**config.mk**
```make
export PLATFORM = ihp-sg13g2
export DESIGN_NAME = alu_param_seq_flat
export DESIGN_NICKNAME = d
export VERILOG_FILES = /design/src/rtl/alu_param_seq_if.sv /design/src/rtl/alu_param_seq.sv /design/src/flat_wrapper.sv
export SDC_FILE = /design/constraint.sdc
export NUM_CORES = 1
export LEC_CHECK = 0
export ABC_AREA = 1
export BUFFER_PORTS_ARGS = -buffer_cell sg13g2_buf_2
export CAP_MARGIN = 20
export CORE_ASPECT_RATIO = 1.1
export CORE_MARGIN = 22
export CORE_UTILIZATION = 36
export CTS_CLUSTER_SIZE = 6
export DETAILED_ROUTE_END_ITERATION = 10
export MAX_ROUTING_LAYER = Metal4
export PLACE_DENSITY = 0.61
export SLEW_MARGIN = 40
export SYNTH_ARGS = -nofsm -noshare
export SYNTH_HDL_FRONTEND = slang
export SYNTH_SLANG_ARGS = --single-unit
```
**constraint.sdc**
```tcl
create_clock -name clk -period 1.5 [get_ports clk]
set_input_delay 0 -clock clk [delete_from_list [all_inputs] [get_ports clk]]
set_output_delay 0 -clock clk [all_outputs]
set_load 0.05 [all_outputs]
```
**src/rtl/alu_param_seq_if.sv**
```systemverilog
// Operand/result bus of alu_param_seq: start request and operand words in, result word stream out.
// master drives BEGIN/op_code/inbus; slave (the ALU) drives the result side.
interface alu_param_seq_if #(
    parameter int WIDTH = 8
);
    logic             BEGIN;
    logic [1:0]       op_code;
    logic [WIDTH-1:0] inbus;
    logic [WIDTH-1:0] outbus;
    logic             out_valid;
    logic             END;
    logic             busy;
    logic             div_err;

    modport master (
        output BEGIN, op_code, inbus,
        input  outbus, out_valid, END, busy, div_err
    );

    modport slave (
        input  BEGIN, op_code, inbus,
        output outbus, out_valid, END, busy, div_err
    );
endinterface

```
**src/rtl/alu_param_seq.sv**
```systemverilog
// Sequential add/sub/radix-4 Booth mul/non-restoring div ALU; last word 4 (add/sub), 4+W/2 (mul), 6+W (div) cycles after BEGIN.
// No backpressure: result words stream on out_valid unconditionally; define ALU_PARAM_SEQ_DIV_EN to compile in the divider.
module alu_param_seq #(
    parameter int WIDTH = 8
) (
    input  logic           clk,
    input  logic           reset,
    alu_param_seq_if.slave bus
);
    localparam int CW = $clog2(WIDTH) + 1;
    localparam int AW = WIDTH + 2;

    localparam logic [1:0] OP_ADD = 2'b00;
    localparam logic [1:0] OP_SUB = 2'b01;
    localparam logic [1:0] OP_MUL = 2'b10;
    localparam logic [1:0] OP_DIV = 2'b11;

    localparam logic [CW-1:0] MUL_LAST = CW'(WIDTH / 2 - 1);
`ifdef ALU_PARAM_SEQ_DIV_EN
    localparam logic [CW-1:0] DIV_LAST = CW'(WIDTH - 1);
`endif

    typedef enum logic [2:0] {
        ST_IDLE, ST_LOAD1, ST_LOAD2, ST_LOAD3, ST_CALC, ST_CORR, ST_OUT1, ST_OUT2
    } state_t;

    state_t           state_q, state_d;
    logic [1:0]       op_q;
    logic [WIDTH-1:0] x_q, y_q, qr_q;
    logic [AW-1:0]    acc_q;
    logic             qm1_q;
    logic [CW-1:0]    cnt_q;

    // Booth recoding of {Q[1:0],Q[-1]} against the sign-extended multiplicand
    logic [AW-1:0] m_ext, booth_add, booth_sum;
    always_comb begin
        m_ext     = {{2{y_q[WIDTH-1]}}, y_q};
        booth_add = '0;
        case ({qr_q[1:0], qm1_q})
            3'b001, 3'b010: booth_add = m_ext;
            3'b011:         booth_add = m_ext << 1;
            3'b100:         booth_add = -(m_ext << 1);
            3'b101, 3'b110: booth_add = -m_ext;
            default:        booth_add = '0;
        endcase
        booth_sum = acc_q + booth_add;
    end

`ifdef ALU_PARAM_SEQ_DIV_EN
    logic [WIDTH-1:0] m_q;
    logic             err_q;
    logic             div_bad;
    logic [AW-1:0]    div_m, div_sh, div_step;
    always_comb begin
        div_bad  = (bus.inbus == '0) || (x_q >= bus.inbus);
        div_m    = {2'b00, m_q};
        div_sh   = {acc_q[AW-2:0], qr_q[WIDTH-1]};
        div_step = acc_q[AW-1] ? (div_sh + div_m) : (div_sh - div_m);
    end
`endif

    always_ff @(posedge clk) begin
        if (reset) begin
            state_q <= ST_IDLE;
        end else begin
            state_q <= state_d;
        end
    end

    always_comb begin
        state_d = state_q;
        case (state_q)
            ST_IDLE: begin
                if (bus.BEGIN) begin
`ifdef ALU_PARAM_SEQ_DIV_EN
                    state_d = ST_LOAD1;
`else
                    state_d = (bus.op_code == OP_DIV) ? ST_OUT1 : ST_LOAD1;
`endif
                end
            end
            ST_LOAD1: state_d = ST_LOAD2;
            ST_LOAD2: begin
`ifdef ALU_PARAM_SEQ_DIV_EN
                state_d = (op_q == OP_DIV) ? ST_LOAD3 : ST_CALC;
`else
                state_d = ST_CALC;
`endif
            end
`ifdef ALU_PARAM_SEQ_DIV_EN
            ST_LOAD3: state_d = div_bad ? ST_OUT1 : ST_CALC;
            ST_CORR:  state_d = ST_OUT1;
`endif
            ST_CALC: begin
                case (op_q)
                    OP_MUL:  state_d = (cnt_q == MUL_LAST) ? ST_OUT1 : ST_CALC;
`ifdef ALU_PARAM_SEQ_DIV_EN
                    OP_DIV:  state_d = (cnt_q == DIV_LAST) ? ST_CORR : ST_CALC;
`endif
                    default: state_d = ST_OUT1;
                endcase
            end
            ST_OUT1: begin
                state_d = ((op_q == OP_MUL) || (op_q == OP_DIV)) ? ST_OUT2 : ST_IDLE;
`ifndef ALU_PARAM_SEQ_DIV_EN
                if (op_q == OP_DIV) state_d = ST_IDLE;
`endif
            end
            ST_OUT2: state_d = ST_IDLE;
            default: state_d = ST_IDLE;
        endcase
    end

    always_comb begin
        bus.outbus    = '0;
        bus.out_valid = 1'b0;
        bus.END       = 1'b0;
        bus.div_err   = 1'b0;
        bus.busy      = (state_q != ST_IDLE);
        case (state_q)
            ST_OUT1: begin
                bus.out_valid = 1'b1;
                bus.outbus    = (op_q == OP_MUL) ? acc_q[WIDTH-1:0] : qr_q;
                bus.END       = (op_q == OP_ADD) || (op_q == OP_SUB);
`ifdef ALU_PARAM_SEQ_DIV_EN
                bus.div_err   = (op_q == OP_DIV) && err_q;
`else
                if (op_q == OP_DIV) begin
                    bus.outbus  = '0;
                    bus.END     = 1'b1;
                    bus.div_err = 1'b1;
                end
`endif
            end
            ST_OUT2: begin
                bus.out_valid = 1'b1;
                bus.END       = 1'b1;
                bus.outbus    = (op_q == OP_MUL) ? qr_q : acc_q[WIDTH-1:0];
`ifdef ALU_PARAM_SEQ_DIV_EN
                bus.div_err   = (op_q == OP_DIV) && err_q;
`endif
            end
            default: ;
        endcase
    end

    // Mul result sits in {acc[W-1:0], qr}; div quotient in qr, remainder in acc; add/sub result in qr.
    always_ff @(posedge clk) begin
        if (reset) begin
            op_q  <= '0;
            x_q   <= '0;
            y_q   <= '0;
            qr_q  <= '0;
            acc_q <= '0;
            qm1_q <= 1'b0;
            cnt_q <= '0;
`ifdef ALU_PARAM_SEQ_DIV_EN
            m_q   <= '0;
            err_q <= 1'b0;
`endif
        end else begin
            case (state_q)
                ST_IDLE: begin
                    if (bus.BEGIN) begin
                        op_q  <= bus.op_code;
                        cnt_q <= '0;
                    end
                end
                ST_LOAD1: x_q <= bus.inbus;
                ST_LOAD2: begin
                    y_q   <= bus.inbus;
                    acc_q <= '0;
                    qr_q  <= x_q;
                    qm1_q <= 1'b0;
                end
`ifdef ALU_PARAM_SEQ_DIV_EN
                ST_LOAD3: begin
                    m_q   <= bus.inbus;
                    acc_q <= {2'b00, x_q};
                    err_q <= div_bad;
                    qr_q  <= div_bad ? '1 : y_q;
                end
                ST_CORR: begin
                    if (acc_q[AW-1]) acc_q <= acc_q + div_m;
                end
`endif
                ST_CALC: begin
                    cnt_q <= cnt_q + 1'b1;
                    case (op_q)
                        OP_ADD: qr_q <= x_q + y_q;
                        OP_SUB: qr_q <= x_q - y_q;
                        OP_MUL: begin
                            acc_q <= {{2{booth_sum[AW-1]}}, booth_sum[AW-1:2]};
                            qr_q  <= {booth_sum[1:0], qr_q[WIDTH-1:2]};
                            qm1_q <= qr_q[1];
                        end
                        default: begin
`ifdef ALU_PARAM_SEQ_DIV_EN
                            acc_q <= div_step;
                            qr_q  <= {qr_q[WIDTH-2:0], ~div_step[AW-1]};
`endif
                        end
                    endcase
                end
                default: ;
            endcase
        end
    end
endmodule
```
**src/flat_wrapper.sv**
```systemverilog
// flat-port wrapper written by rule: the top's interface ports become plain ports
module alu_param_seq_flat 
#(
    parameter int WIDTH = 8
)
  (clk, reset, bus_BEGIN, bus_op_code, bus_inbus, bus_outbus, bus_out_valid, bus_END, bus_busy, bus_div_err);
  alu_param_seq_if #(.WIDTH(WIDTH)) bus_i ();
  input  logic clk;
  input  logic reset;
  input wire logic [$bits(bus_i.BEGIN)-1:0] bus_BEGIN;
  input wire logic [$bits(bus_i.op_code)-1:0] bus_op_code;
  input wire logic [$bits(bus_i.inbus)-1:0] bus_inbus;
  output wire logic [$bits(bus_i.outbus)-1:0] bus_outbus;
  output wire logic [$bits(bus_i.out_valid)-1:0] bus_out_valid;
  output wire logic [$bits(bus_i.END)-1:0] bus_END;
  output wire logic [$bits(bus_i.busy)-1:0] bus_busy;
  output wire logic [$bits(bus_i.div_err)-1:0] bus_div_err;
  assign bus_i.BEGIN = bus_BEGIN;
  assign bus_i.op_code = bus_op_code;
  assign bus_i.inbus = bus_inbus;
  assign bus_outbus = bus_i.outbus;
  assign bus_out_valid = bus_i.out_valid;
  assign bus_END = bus_i.END;
  assign bus_busy = bus_i.busy;
  assign bus_div_err = bus_i.div_err;
  alu_param_seq #(.WIDTH(WIDTH)) u_core (.clk(clk), .reset(reset), .bus(bus_i));
endmodule
```
# Yosys cells after proc, flatten, opt, wreduce, memory -nomap -nowiden

Index checks and enable logic that the tools add are counted.

Add/subtract/negate cells: 6
Equal/unequal tests: 19
Multiplexer cells: 25
Reductions and logical operators: 14

Operators with widths:

| kind                | count |
|---|---|
| $pmux 10 s4         | 1 |
| $pmux 8 s2          | 2 |
| $mux 8              | 3 |
| $pmux 8 s3          | 1 |
| $neg 10->10         | 2 |
| $pmux 10 s2         | 1 |
| $eq 3x3->1 const B  | 6 |
| $mux 3              | 5 |
| $pmux 3 s5          | 1 |
| $add 10x10->10      | 1 |
| $mux 10             | 1 |
| $eq 3x2->1 const B  | 3 |
| $add 8x8->8         | 1 |
| $pmux 4 s2          | 1 |
| $reduce_and 2->1    | 4 |
| $sub 8x8->8         | 1 |
| $eq 2x2->1 const B  | 3 |
| $eq 3x1->1 const B  | 2 |
| $reduce_or 2->1     | 3 |
| $mux 1              | 5 |
| $add 4x1->4 const B | 1 |
| $eq 4x2->1 const B  | 1 |
| $mux 4              | 1 |
| $ne 4x1->1 const B  | 1 |
| other kinds (10)    | 13 |

Register bits after elaboration: 44
Bits of input ports: 13
Output and inout port bits: 12

# Longest topological paths before layout

Gate-level depths: netlist (run 1).

Depth after elaboration: 6
Depth in mapped cells: 22
Mapped depth without buffers: 22

# Worst setup path after synthesis (run 1)

No wires, ideal clock.

Path type: reg2reg
From: register u_core.qm1_q
To: register u_core.acc_q[8]
Setup time: 0.125 ns
Arrival time: 1.474 ns
Required time: 1.375 ns
Path slack: -0.099 ns
Cell stages (with the launch flop): 22
Path buffers: 0
Path through: dfrbpq_1 > inv_1 > nand2_2 > nand3_1 > inv_2 > a21oi_2 > nand2_2 > xor2_1 > nand2_1 > nand2_2 > nand2_2 > nand2_2 > nand2_2 > nand2_2 > nand2_2 > nand2_2 > nand3_1 > nand2_1 > nand2_1 > nand2_1 > nand3_1 > a21oi_1

Cells in the longest elaborated chain, start to end: 6

RTL lines:

| element                            | line                 | RTL |
|---|---|---|
| start, declared                    | alu_param_seq.sv:31  | `logic qm1_q;` |
| start signal, assigned             | alu_param_seq.sv:195 | `qm1_q <= qr_q[1];` |
| $eq 3x3->1 (tied with other cells) | alu_param_seq.sv:39  | `case ({qr_q[1:0], qm1_q})` |
| $reduce_or 2->1                    | alu_param_seq.sv:39  |  |
| $pmux 10 s4 (*)                    | alu_param_seq.sv:39  |  |
| $add 10x10->10 (*)                 | alu_param_seq.sv:46  | `booth_sum = acc_q + booth_add;` |
| $mux 10 (*)                        | alu_param_seq.sv:189 | `case (op_q)` |
| $pmux 10 s2 (*)                    | alu_param_seq.sv:162 | `case (state_q)` |
| end signal, assigned               | alu_param_seq.sv:193 | `acc_q <= {{2{booth_sum[AW-1]}}, booth_sum[AW-1:2]};` |
| end, declared                      | alu_param_seq.sv:30  | `logic [AW-1:0] acc_q;` |

Every way passes the cells marked *; elsewhere a longest branch is shown, timed or not. The select of a mux whose other input is x is not followed.
A chain may end at the register's enable or synchronous reset.

# Worst setup path after layout (run 1)

From: register u_core.y_q[1]
To: register u_core.acc_q[8]

Cells in the longest elaborated chain, start to end: 5

RTL lines:

| element                               | line                                     | RTL |
|---|---|---|
| start, declared                       | alu_param_seq.sv:29                      | `logic [WIDTH-1:0] x_q, y_q, qr_q;` |
| start signal, assigned                | alu_param_seq.sv:171                     | `y_q <= bus.inbus;` |
| $neg 10->10, on equally long branches | alu_param_seq.sv:43, alu_param_seq.sv:42 |  |
| $pmux 10 s4 (*)                       | alu_param_seq.sv:39                      |  |
| $add 10x10->10 (*)                    | alu_param_seq.sv:46                      |  |
| $mux 10 (*)                           | alu_param_seq.sv:189                     |  |
| $pmux 10 s2 (*)                       | alu_param_seq.sv:162                     |  |

Marks and branches as above.

==> out/results.ini, run 1 <==
[status]
outcome = finished, violations left
violations = setup timing

[clocking]
cts_made_buffers = 9
cts_sinks = 42
clockBufferDepth = 2
cts-root-buf = buf_4
clk_pin_slew_ns = 0.05
htree_levels = 3
cts_tree = done
clk_latency_ns = 0.24

[worst_setup_path]
r2r_end = u_core.acc_q[8]
worst_ep_arrival_time_ns = 1.82
regToRegSetupSlack_ns = -0.21
max_stage_delay_ns = 0.20
r2r_start = u_core.y_q[1]
crit_slowest_cell = dfrbpq_2
critPathRequiredTime_ns = 1.61
crit_top_cell = nand2_2
start_kind = flop
r2r_cells = 19
cp_max_fo = 3
critPathKind = flop to flop
crit_path_end_kind = flop
path_cells = nor2_2, nand3_1, buf_2, nor2b_2, nand2_1, nand4_1, xor2_1, nand2_2, nand2_2, nand2_2, nand2_2, nand2_2, nand2_2, nand3_1, nand2_2, nand2_2, nand2_1, nand3_1, a21oi_1

[global_route]
grt_max_degree = 9
grt_usage_pct = 8.56
grt_pass1_vias = 3174
grt_overflow = 0
antenna_found_initial = 0
grt_pass1_wl_mm = 19.7

[synthesis]
yosysSeqAreaShare_pct = 37.8
synth_area_leader_cell = dfrbpq_1
synth_cell_types = 29
muxShareOfSynthArea_pct = 0
netlist_instances = 433
avgSynthCellArea_sq_um = 12.6
yosysWarnings = 1
mappedNetlistArea_sq_um = 5440
synthSimpleGateAreaFrac_pct = 27.1
ys_ff_latch = 42
synth-compound-area-share_pct = 21.9
synth_comb_area_leader = simple AND/OR/NAND/NOR gates
ys_top_cells_by_area = dfrbpq_1, nand2_1, o21ai_1, a21oi_1, inv_1
synth_top_area_share_pct = 37.8
synth_xor_xnor_area_share_pct = 5.60

[die]
io_pins = 25
die_x_um = 161
num_tap_cells = 0
die_h_um = 173
coreArea_sq_um = 14600
die-area_sq_um = 27900
core.rowCount = 33
start_util_pct = 37.3

[drt]
drc = 0
vias = 3289
totalWireLength_mm = 12.4
wl_per_cell_um = 20.1
vias_per_cell = 5.34
postRouteAntennaNets = 0
drt_iter0_drc = 181
dr.pass1.iters = 4

[place]
io_buffers = 24
dpl.hpwl_mm = 10.2
dp_cells = 579
gp_congestion = 0.592

[final_layout]
instances_no_fill = 616
n_antenna_cell = 0
syn_to_final_growth_pct = 30.0
num-nets-final = 624
fillers = 932
drive_above_1_share_pct = 16.1

[sta]
holdWs_ns = 0.0598
min_period_ns = 1.71
fmax_ghz = 0.584
finalMaxSlewViolations = 0
drv_fanout = 0
slew_headroom_pct = 91.3
rsz0062_at_grt = yes
period_share_pct = 114
hold_viol = 0
setup_violations = 8
finClkSkew_ns = 0.00862
tightest_slew_ns = 0.219
final.setup.worst_slack_ns = -0.213

[hold_path]
hp-class = primary input to flop
hold_start = reset
hold_end = u_core.acc_q[0]
min_path_cells = 3

[power]
report.power.total_uw = 3820
ir_drop_mv = 6.89
leakagePower_uw = 0.495
pwr_density_cell_nw_per_um2 = 539

[flow_run]
max_cap_viol_count = 0

timing repair:
| action | in CTS | in global routing |
|---|---|---|
| pin swaps | 12 | 17 |
| hold buffers | 10 | 0 |
| endpoints found under the setup margin | 9 | 19 |
| setup buffers | 7 | 6 |
| gates resized for setup | 4 | 19 |
| hold endpoints to repair | 17 | 0 |
worst max-delay path by stage:
stage	from	endpoint	slack, ns	cells past startpoint
floorplan	u_core.qm1_q	u_core.acc_q[8]	-0.07	20
finish	u_core.y_q[1]	u_core.acc_q[8]	-0.21	19
detailed placement	u_core.y_q[0]	u_core.acc_q[8]	-0.24	20
CTS	u_core.y_q[0]	u_core.acc_q[8]	-0.21	20
global route	u_core.y_q[1]	u_core.acc_q[8]	-0.38	19
global placement	u_core.y_q[0]	u_core.acc_q[8]	-0.16	20
placed cells by master (no fill, tap or decap), types with 3 or more instances in the layout:
cell,n
buf_1,94
nand2_1,64
inv_1,58
o21ai_1,54
a21oi_1,51
tiehi,42
dfrbpq_1,37
nor2_1,33
buf_2,31
nand2_2,26
xnor2_1,14
nor3_1,11
nand3_1,11
buf_4,11
nand2b_1,10
dlygate4sd3_1,10
nor2_2,7
xor2_1,7
a22oi_1,6
a221oi_1,6
a21oi_2,5
dfrbpq_2,5
inv_2,4
nor2b_1,3
nor3_2,3
metal layers:
metal | track usage, % | up-vias | wire length, um
Metal2 | 17.3 | 1407 | 7060
Metal5 | - | - | 0
Metal1 | - | 1781 | -
Metal3 | 8.44 | 101 | 4640
Metal4 | 0 | 0 | 674
area by class of cell:
type	instances	area (sq um)	area share (%)
sequential	42	2070	29.2
clock buffer	10	138	1.95
clock inverter	6	32.7	0.462
inverter	57	323	4.56
multi-input combinational	322	3040	42.9
timing repair buffer	137	1170	16.6
tie	42	305	4.31
Yosys cell counts:
master / instances
a21o_1: 2
a21oi_1: 53
a21oi_2: 3
a221oi_1: 6
a22oi_1: 6
and2_1: 3
buf_1: 10
buf_4: 1
dfrbpq_1: 42
inv_1: 53
inv_2: 3
inv_4: 1
nand2_1: 71
nand2_2: 19
nand2b_1: 10
nand2b_2: 1
nand3_1: 11
nand4_1: 2
nor2_1: 38
nor2_2: 2
nor2b_1: 4
nor3_1: 12
nor3_2: 2
nor4_1: 1
o21ai_1: 54
or2_2: 1
tiehi: 1
xnor2_1: 14
xor2_1: 7
sequential cells by signal, indices dropped and copies added (netlist names):
signal and count:
u_core.op_q 2, u_core.state_q 3, u_core.qr_q 8, u_core.acc_q 8
u_core.y_q 8, u_core.x_q 8, u_core.qm1_q 1, u_core.cnt_q 4
worst max-delay path, delay by kind of cell, from the launching register on:
kind,cells,cell delay (ns)
compound gates,1,0.09
xor+xnor,1,0.16
buf+inv,1,0.11
flops,1,0.20
simple gates,16,1.04
power breakdown:
part | internal, uW | total [uW] | switching, uW
clock network | 240 | 512 | 272
logic | 636 | 1530 | 895
registers | 1700 | 1770 | 77.5
logic make-up after synthesis:
kind of cell / after synthesis
buf+inv: 68
xor+xnor: 21
other cells: 1
simple gates: 177
compound gates: 124
flops: 42
per-stage QoR:
stage	TNS, ns	worst slack, ns	cell area (sq um)	util (%)
global placement	-0.875	-0.156	6570	45.0
CTS	-1.29	-0.211	6970	47.7
finish	-1.22	-0.213	7080	48.4
detailed placement	-1.26	-0.235	6570	45.0
global route	-2.97	-0.378	7080	48.4
floorplan	-0.197	-0.0674	5760	-
Note: power is estimated with default switching activity, not from simulation.
==> run 2, diff against run 1 <==
--- a/config.mk
+++ b/config.mk
@@ -8,13 +8,15 @@
 export ABC_AREA = 1
 export BUFFER_PORTS_ARGS = -buffer_cell sg13g2_buf_2
 export CAP_MARGIN = 20
+export CELL_PAD_IN_SITES_DETAIL_PLACEMENT = 1
+export CELL_PAD_IN_SITES_GLOBAL_PLACEMENT = 1
 export CORE_ASPECT_RATIO = 1.1
 export CORE_MARGIN = 22
 export CORE_UTILIZATION = 36
 export CTS_CLUSTER_SIZE = 6
 export DETAILED_ROUTE_END_ITERATION = 10
 export MAX_ROUTING_LAYER = Metal4
-export PLACE_DENSITY = 0.61
+export PLACE_DENSITY = 0.74
 export SLEW_MARGIN = 40
 export SYNTH_ARGS = -nofsm -noshare
 export SYNTH_HDL_FRONTEND = slang
==> run 2 against run 1 <==
  * Sequential cell count is the same
  * The flow still finishes with violations (setup timing)
  * Die area unchanged
  * Design area up 1.3%
  * Fmax decreased by 4.8%
  * Clock power rose by 4.7%
  * Via count is 2.2% higher
  * Combinational power rose by 4%
  * Power is 2.3% higher
  * Cell count grew 1.6%
  * Critical path depth rose by 1
  * Largest cell class unchanged
==> out/results.ini, run 2 (same netlist as run 1, synthesis figures left out) <==
[status]
outcome = finished, violations left  ; unchanged
violations = setup timing  ; unchanged

[drt]
vias = 3363  ; was 3,289
wl_per_cell_um = 22.5  ; was 20.1 um
totalWireLength_mm = 14.1  ; was 12.4 mm
vias_per_cell = 5.37  ; was 5.34
postRouteAntennaNets = 0  ; unchanged
drc = 0  ; unchanged
drt_iter0_drc = 141  ; was 181
dr.pass1.iters = 4  ; unchanged

[power]
report.power.total_uw = 3900  ; was 3820 uW
leakagePower_uw = 0.420  ; was 0.495 uW
ir_drop_mv = 41.5  ; was 6.89 mV
pwr_density_cell_nw_per_um2 = 544  ; was 539 nW/um^2

[worst_setup_path]
critPathRequiredTime_ns = 1.62  ; was 1.61 ns
worst_ep_arrival_time_ns = 1.91  ; was 1.82 ns
start_kind = flop  ; unchanged
cp_max_fo = 3  ; unchanged
crit_path_end_kind = flop  ; unchanged
critPathKind = flop to flop  ; unchanged

[place]
io_buffers = 24  ; unchanged
dp_cells = 581  ; was 579
gp_congestion = 0.613  ; was 0.592
dpl.hpwl_mm = 11.5  ; was 10.2 mm

[sta]
fmax_ghz = 0.556  ; was 0.584 GHz
finalMaxSlewViolations = 0  ; unchanged
period_share_pct = 120  ; was 114%
final.setup.worst_slack_ns = -0.298  ; was -0.213 ns
min_period_ns = 1.80  ; was 1.71 ns
final.setup.tns_ns = -1.91  ; was -1.22 ns
finClkSkew_ns = 0.0139  ; was 0.00862 ns
setup_violations = 10  ; was 8
rsz0062_at_grt = yes  ; unchanged
tightest_slew_ns = 0.218  ; was 0.219 ns
slew_headroom_pct = 91.3  ; about the same
hold_viol = 0  ; unchanged
drv_fanout = 0  ; unchanged

[clocking]
clk_pin_slew_ns = 0.05  ; about the same
clk_latency_ns = 0.24  ; about the same
cts-root-buf = buf_4  ; unchanged
htree_levels = 3  ; unchanged
cts_tree = done  ; unchanged
cts_made_buffers = 9  ; unchanged
cts_sinks = 42  ; unchanged
clockBufferDepth = 2  ; unchanged

[global_route]
grtUsagemetal4_pct = 0.594  ; was 0%
grt_pass1_vias = 3464  ; was 3,174
grt_pass1_wl_mm = 22.0  ; was 19.7 mm
grt_overflow = 0  ; unchanged
grt-busiest-layer = Metal2  ; unchanged
grt_max_degree = 9  ; unchanged
grt_usage_pct = 9.51  ; was 8.56%
grt_util_metal2_pct = 18.7  ; was 17.3%
use_metal3_pct = 9.29  ; was 8.44%
antenna_found_initial = 0  ; unchanged

[final_layout]
num-nets-final = 634  ; was 624
mostFrequentLayoutCells = buf_1, nand2_1, inv_1  ; unchanged
instances_no_fill = 626  ; was 616
fillers = 1167  ; was 932
syn_to_final_growth_pct = 31.7  ; was 30.0%
n_antenna_cell = 0  ; unchanged
layout_commonest_cell = buf_1  ; unchanged
drive_above_1_share_pct = 17.6  ; was 16.1%

[die]
start_util_pct = 37.3  ; unchanged
coreArea_sq_um = 14600  ; unchanged
core.rowCount = 33  ; unchanged
die-area_sq_um = 27900  ; unchanged
die_h_um = 173  ; unchanged
io_pins = 25  ; unchanged
die_x_um = 161  ; unchanged
num_tap_cells = 0  ; unchanged

[flow_run]
max_cap_viol_count = 0  ; unchanged

[hold_path]
hp-class = primary input to flop  ; unchanged

-- run 2: changes by cell type in the layout (fill, tap and decap cells not counted), sizes merged --
cell	delta
buf	+11
dlygate4sd3	-1
-- run 2: critical path: stages (launching register included) --
cell	delay, ns
dfrbpq_2	0.20
nor2_2	0.09
xnor2_1	0.16
buf_1	0.11
buf_1	0.08
nand2_1	0.07
nand4_1	0.06
buf_2	0.08
xor2_1	0.14
nand2_2	0.07
nand2_2	0.05
nand2_2	0.06
nand2_2	0.05
nand2_2	0.05
nand2_2	0.05
nand2_2	0.06
nand2_1	0.05
nand2_2	0.07
nand3_1	0.05
nand3_1	0.08
a21oi_1	0.07
-- run 2: timing repair --
item | 4_1_cts | 5_1_grt
pin swaps | 17 | 28
endpoints found under the setup margin | 9 | 21
hold buffers | 9 | 0
gates resized for setup | 13 | 18
setup buffers | 13 | 14
hold endpoints to repair | 15 | 0
-- run 2: final cells by class --
| cell class | instances | area (sq um) | share of cell area (%) |
|---|---|---|---|
| multi-input combinational | 322 | 3060 | 42.7 |
| clock inverter | 6 | 32.7 | 0.455 |
| clock buffer | 10 | 138 | 1.92 |
| inverter | 57 | 325 | 4.53 |
| sequential | 42 | 2070 | 28.8 |
| timing repair buffer | 147 | 1240 | 17.3 |
| tie | 42 | 305 | 4.25 |
-- run 2: per-layer routing --
metal | routed length [um] | part of all wire [%]
Metal2 | 8200 | 58
Metal3 | 5080 | 36
Metal4 | 795 | 5.6
Metal5 | 0 | 0
-- run 2: worst paths after layout --
kind / start / endpoint / slack [ns] / cells past startpoint
max: u_core.y_q[0] / u_core.acc_q[8] / -0.30 / 20
min: bus_inbus[0] / u_core.y_q[0] / 0.03 / 3
max reg2reg: u_core.y_q[0] / u_core.acc_q[8] / -0.30 / 20
min reg2reg: u_core.qr_q[3] / u_core.qr_q[3] / 0.31 / 2
-- run 2: per-stage QoR --
stage	hold WS [ns]	util (%)	setup WS, ns	area, sq um
floorplan	0.112	-	-0.0674	5760
detailed placement	0.193	45.1	-0.306	6580
global placement	0.189	45.1	-0.195	6580
finish	0.0267	49.1	-0.298	7170
CTS	0.00488	48.2	-0.230	7040
global route	0.0130	49.1	-0.446	7170
-- run 2: power breakdown --
part | total, uW | internal, uW | switching (uW)
clock network | 536 | 241 | 296
logic | 1590 | 666 | 928
registers | 1770 | 1690 | 79.2
total | 3900 | 2600 | 1300
==> run 3, diff against run 2 <==
--- a/config.mk
+++ b/config.mk
@@ -10,7 +10,7 @@
 export CAP_MARGIN = 20
 export CELL_PAD_IN_SITES_DETAIL_PLACEMENT = 1
 export CELL_PAD_IN_SITES_GLOBAL_PLACEMENT = 1
-export CORE_ASPECT_RATIO = 1.1
+export CORE_ASPECT_RATIO = 0.75
 export CORE_MARGIN = 22
 export CORE_UTILIZATION = 36
 export CTS_CLUSTER_SIZE = 6
==> run 3 against run 2 <==
  * The run still ends with setup timing unresolved
  * Critical path depth increased by 1
  * Worst setup slack got worse by 0.044 ns
  * Clock skew decreased by 0.010 ns
  * Wire length increased by 6.6%
  * Sequential power about the same
  * Sequential share of layout area decreased by 0.058 points
  * Largest cell class unchanged
  * Largest power group unchanged
==> out/results.ini, run 3 (same netlist as run 1, synthesis figures left out) <==
[place]
gp_congestion = 0.561  ; was 0.613
dpl.hpwl_mm = 11.8  ; was 11.5 mm
io_buffers = 24  ; unchanged

[die]
core.rowCount = 27  ; was 33
die-area_sq_um = 28000  ; was 27,900 sq um
die_h_um = 150  ; was 173 um
die_x_um = 186  ; was 161 um
num_tap_cells = 0  ; unchanged
coreArea_sq_um = 14500  ; was 14,600 sq um
io_pins = 25  ; unchanged
start_util_pct = 37.7  ; was 37.3%

[hold_path]
hold_start = bus_inbus[1]  ; was bus_inbus[0]
hp-class = primary input to flop  ; unchanged

[status]
outcome = finished, violations left  ; unchanged
violations = setup timing  ; unchanged

[drt]
totalWireLength_mm = 15.0  ; was 14.1 mm
postRouteAntennaNets = 0  ; unchanged
drc = 0  ; unchanged
drt_iter0_drc = 175  ; was 141
vias = 3403  ; was 3,363
wl_per_cell_um = 24.0  ; was 22.5 um
vias_per_cell = 5.45  ; was 5.37
dr.pass1.iters = 5  ; was 4

[clocking]
cts_tree = done  ; unchanged
clockBufferDepth = 2  ; unchanged
htree_levels = 3  ; unchanged
clk_pin_slew_ns = 0.03  ; was 0.05 ns
cts_sinks = 42  ; unchanged
cts-root-buf = buf_8  ; was buf_4
clk_latency_ns = 0.18  ; was 0.24 ns
cts_made_buffers = 9  ; unchanged

[sta]
tightest_slew_ns = 0.408  ; was 0.218 ns
slew_headroom_pct = 83.7  ; was 91.3%
finClkSkew_ns = 0.00358  ; was 0.0139 ns
holdWs_ns = 0.0184  ; was 0.0267 ns
fmax_ghz = 0.543  ; was 0.556 GHz
min_period_ns = 1.84  ; was 1.80 ns
setup_violations = 10  ; unchanged
hold_viol = 0  ; unchanged
rsz0062_at_grt = yes  ; unchanged
final.setup.tns_ns = -2.32  ; was -1.91 ns
drv_fanout = 0  ; unchanged
final.setup.worst_slack_ns = -0.342  ; was -0.298 ns
period_share_pct = 123  ; was 120%
finalMaxSlewViolations = 0  ; unchanged

[global_route]
grt_max_degree = 9  ; unchanged
grt_pass1_vias = 3687  ; was 3,464
grt_usage_pct = 10.7  ; was 9.51%
antenna_found_initial = 0  ; unchanged
grt_overflow = 0  ; unchanged
grt_pass1_wl_mm = 24.1  ; was 22.0 mm

[final_layout]
multi_input_area_sq_um = 3080  ; was 3060 sq um
n_antenna_cell = 0  ; unchanged
syn_to_final_growth_pct = 32.0  ; was 31.7%
layout_commonest_cell = buf_1  ; unchanged
num-nets-final = 632  ; was 634
drive_above_1_share_pct = 17.8  ; was 17.6%
mostFrequentLayoutCells = buf_1, nand2_1, inv_1  ; unchanged
fillers = 1137  ; was 1,167
regArea_sq_um = 2070  ; unchanged

[worst_setup_path]
crit_path_end_kind = flop  ; unchanged
r2r_start = u_core.y_q[1]  ; was u_core.y_q[0]
cp_max_fo = 4  ; was 3
start_kind = flop  ; unchanged
critPathKind = flop to flop  ; unchanged
critPathRequiredTime_ns = 1.55  ; was 1.62 ns
worst_ep_arrival_time_ns = 1.89  ; was 1.91 ns
cp-startpoint = u_core.y_q[1]  ; was u_core.y_q[0]

[power]
pwr_density_cell_nw_per_um2 = 607  ; was 544 nW/um^2
leakagePower_uw = 0.411  ; was 0.420 uW
ir_drop_mv = 6.80  ; was 41.5 mV

[flow_run]
max_cap_viol_count = 0  ; unchanged

==> run 3: stage by stage <==
stage	worst slack (ns)	instance area, sq um	utilization, %	instances	total power [uW]
2_1_floorplan	-0.0674	5760	-	474	2690
3_3_place_gp	-0.258	6560	45.4	579	3160
3_5_place_dp	-0.367	6560	45.4	579	3220
4_1_cts	-0.322	7090	49.1	621	4230
5_1_grt	-0.528	7190	49.7	624	4630
6_report	-0.342	7190	49.7	624	4360
==> run 3: final timing paths <==
path | depth (start not counted) | slack [ns] | to
worst min register to register | 2 | 0.30 | u_core.qr_q[5]
worst min-delay path | 3 | 0.02 | u_core.x_q[1]
worst max-delay path | 21 | -0.34 | u_core.qr_q[7]
worst max register to register | 21 | -0.34 | u_core.qr_q[7]
==> run 3: cell type report <==
cell class | instances | share of cell area (%)
clock buffer | 10 | 3.06
clock inverter | 6 | 0.455
inverter | 57 | 4.52
multi-input combinational | 322 | 42.9
sequential | 42 | 28.8
tie | 42 | 4.24
timing repair buffer | 145 | 16.1
==> run 3: routing by layer <==
metal / global-route usage [%] / wire [um]
Metal5: - / 0
Metal4: 0 / 396
Metal3: 11.8 / 6420
Metal2: 19.8 / 8190
==> run 3: where the power goes <==
| group | internal (uW) | switching (uW) | total, uW |
|---|---|---|---|
| Combinational | 758 | 1020 | 1780 |
| Clock | 460 | 321 | 782 |
| Sequential | 1700 | 94.5 | 1800 |
| Total | 2920 | 1440 | 4360 |
==> run 3: timing repair <==
action	CTS	global route
setup endpoints to repair	10	18
gates resized for setup	19	19
hold buffers	1	0
setup buffers	29	14
endpoints found under the hold margin	2	0
pin swaps	18	29
==> run 3: critical path, cell delays in order, from the launching register on <==
cell      delay, ns
dfrbpq_2       0.20
nor2_2         0.09
xnor2_1        0.09
nand2_1        0.04
o21ai_1        0.12
buf_1          0.10
buf_1          0.07
buf_1          0.06
o21ai_1        0.12
nand2_1        0.09
nand2_2        0.05
nand2_2        0.05
nand2_2        0.04
nand2_2        0.05
nand2_2        0.04
nand2_2        0.06
nand2_2        0.04
buf_1          0.08
nor2_2         0.03
o21ai_1        0.13
nand2_1        0.10
a21oi_2        0.07
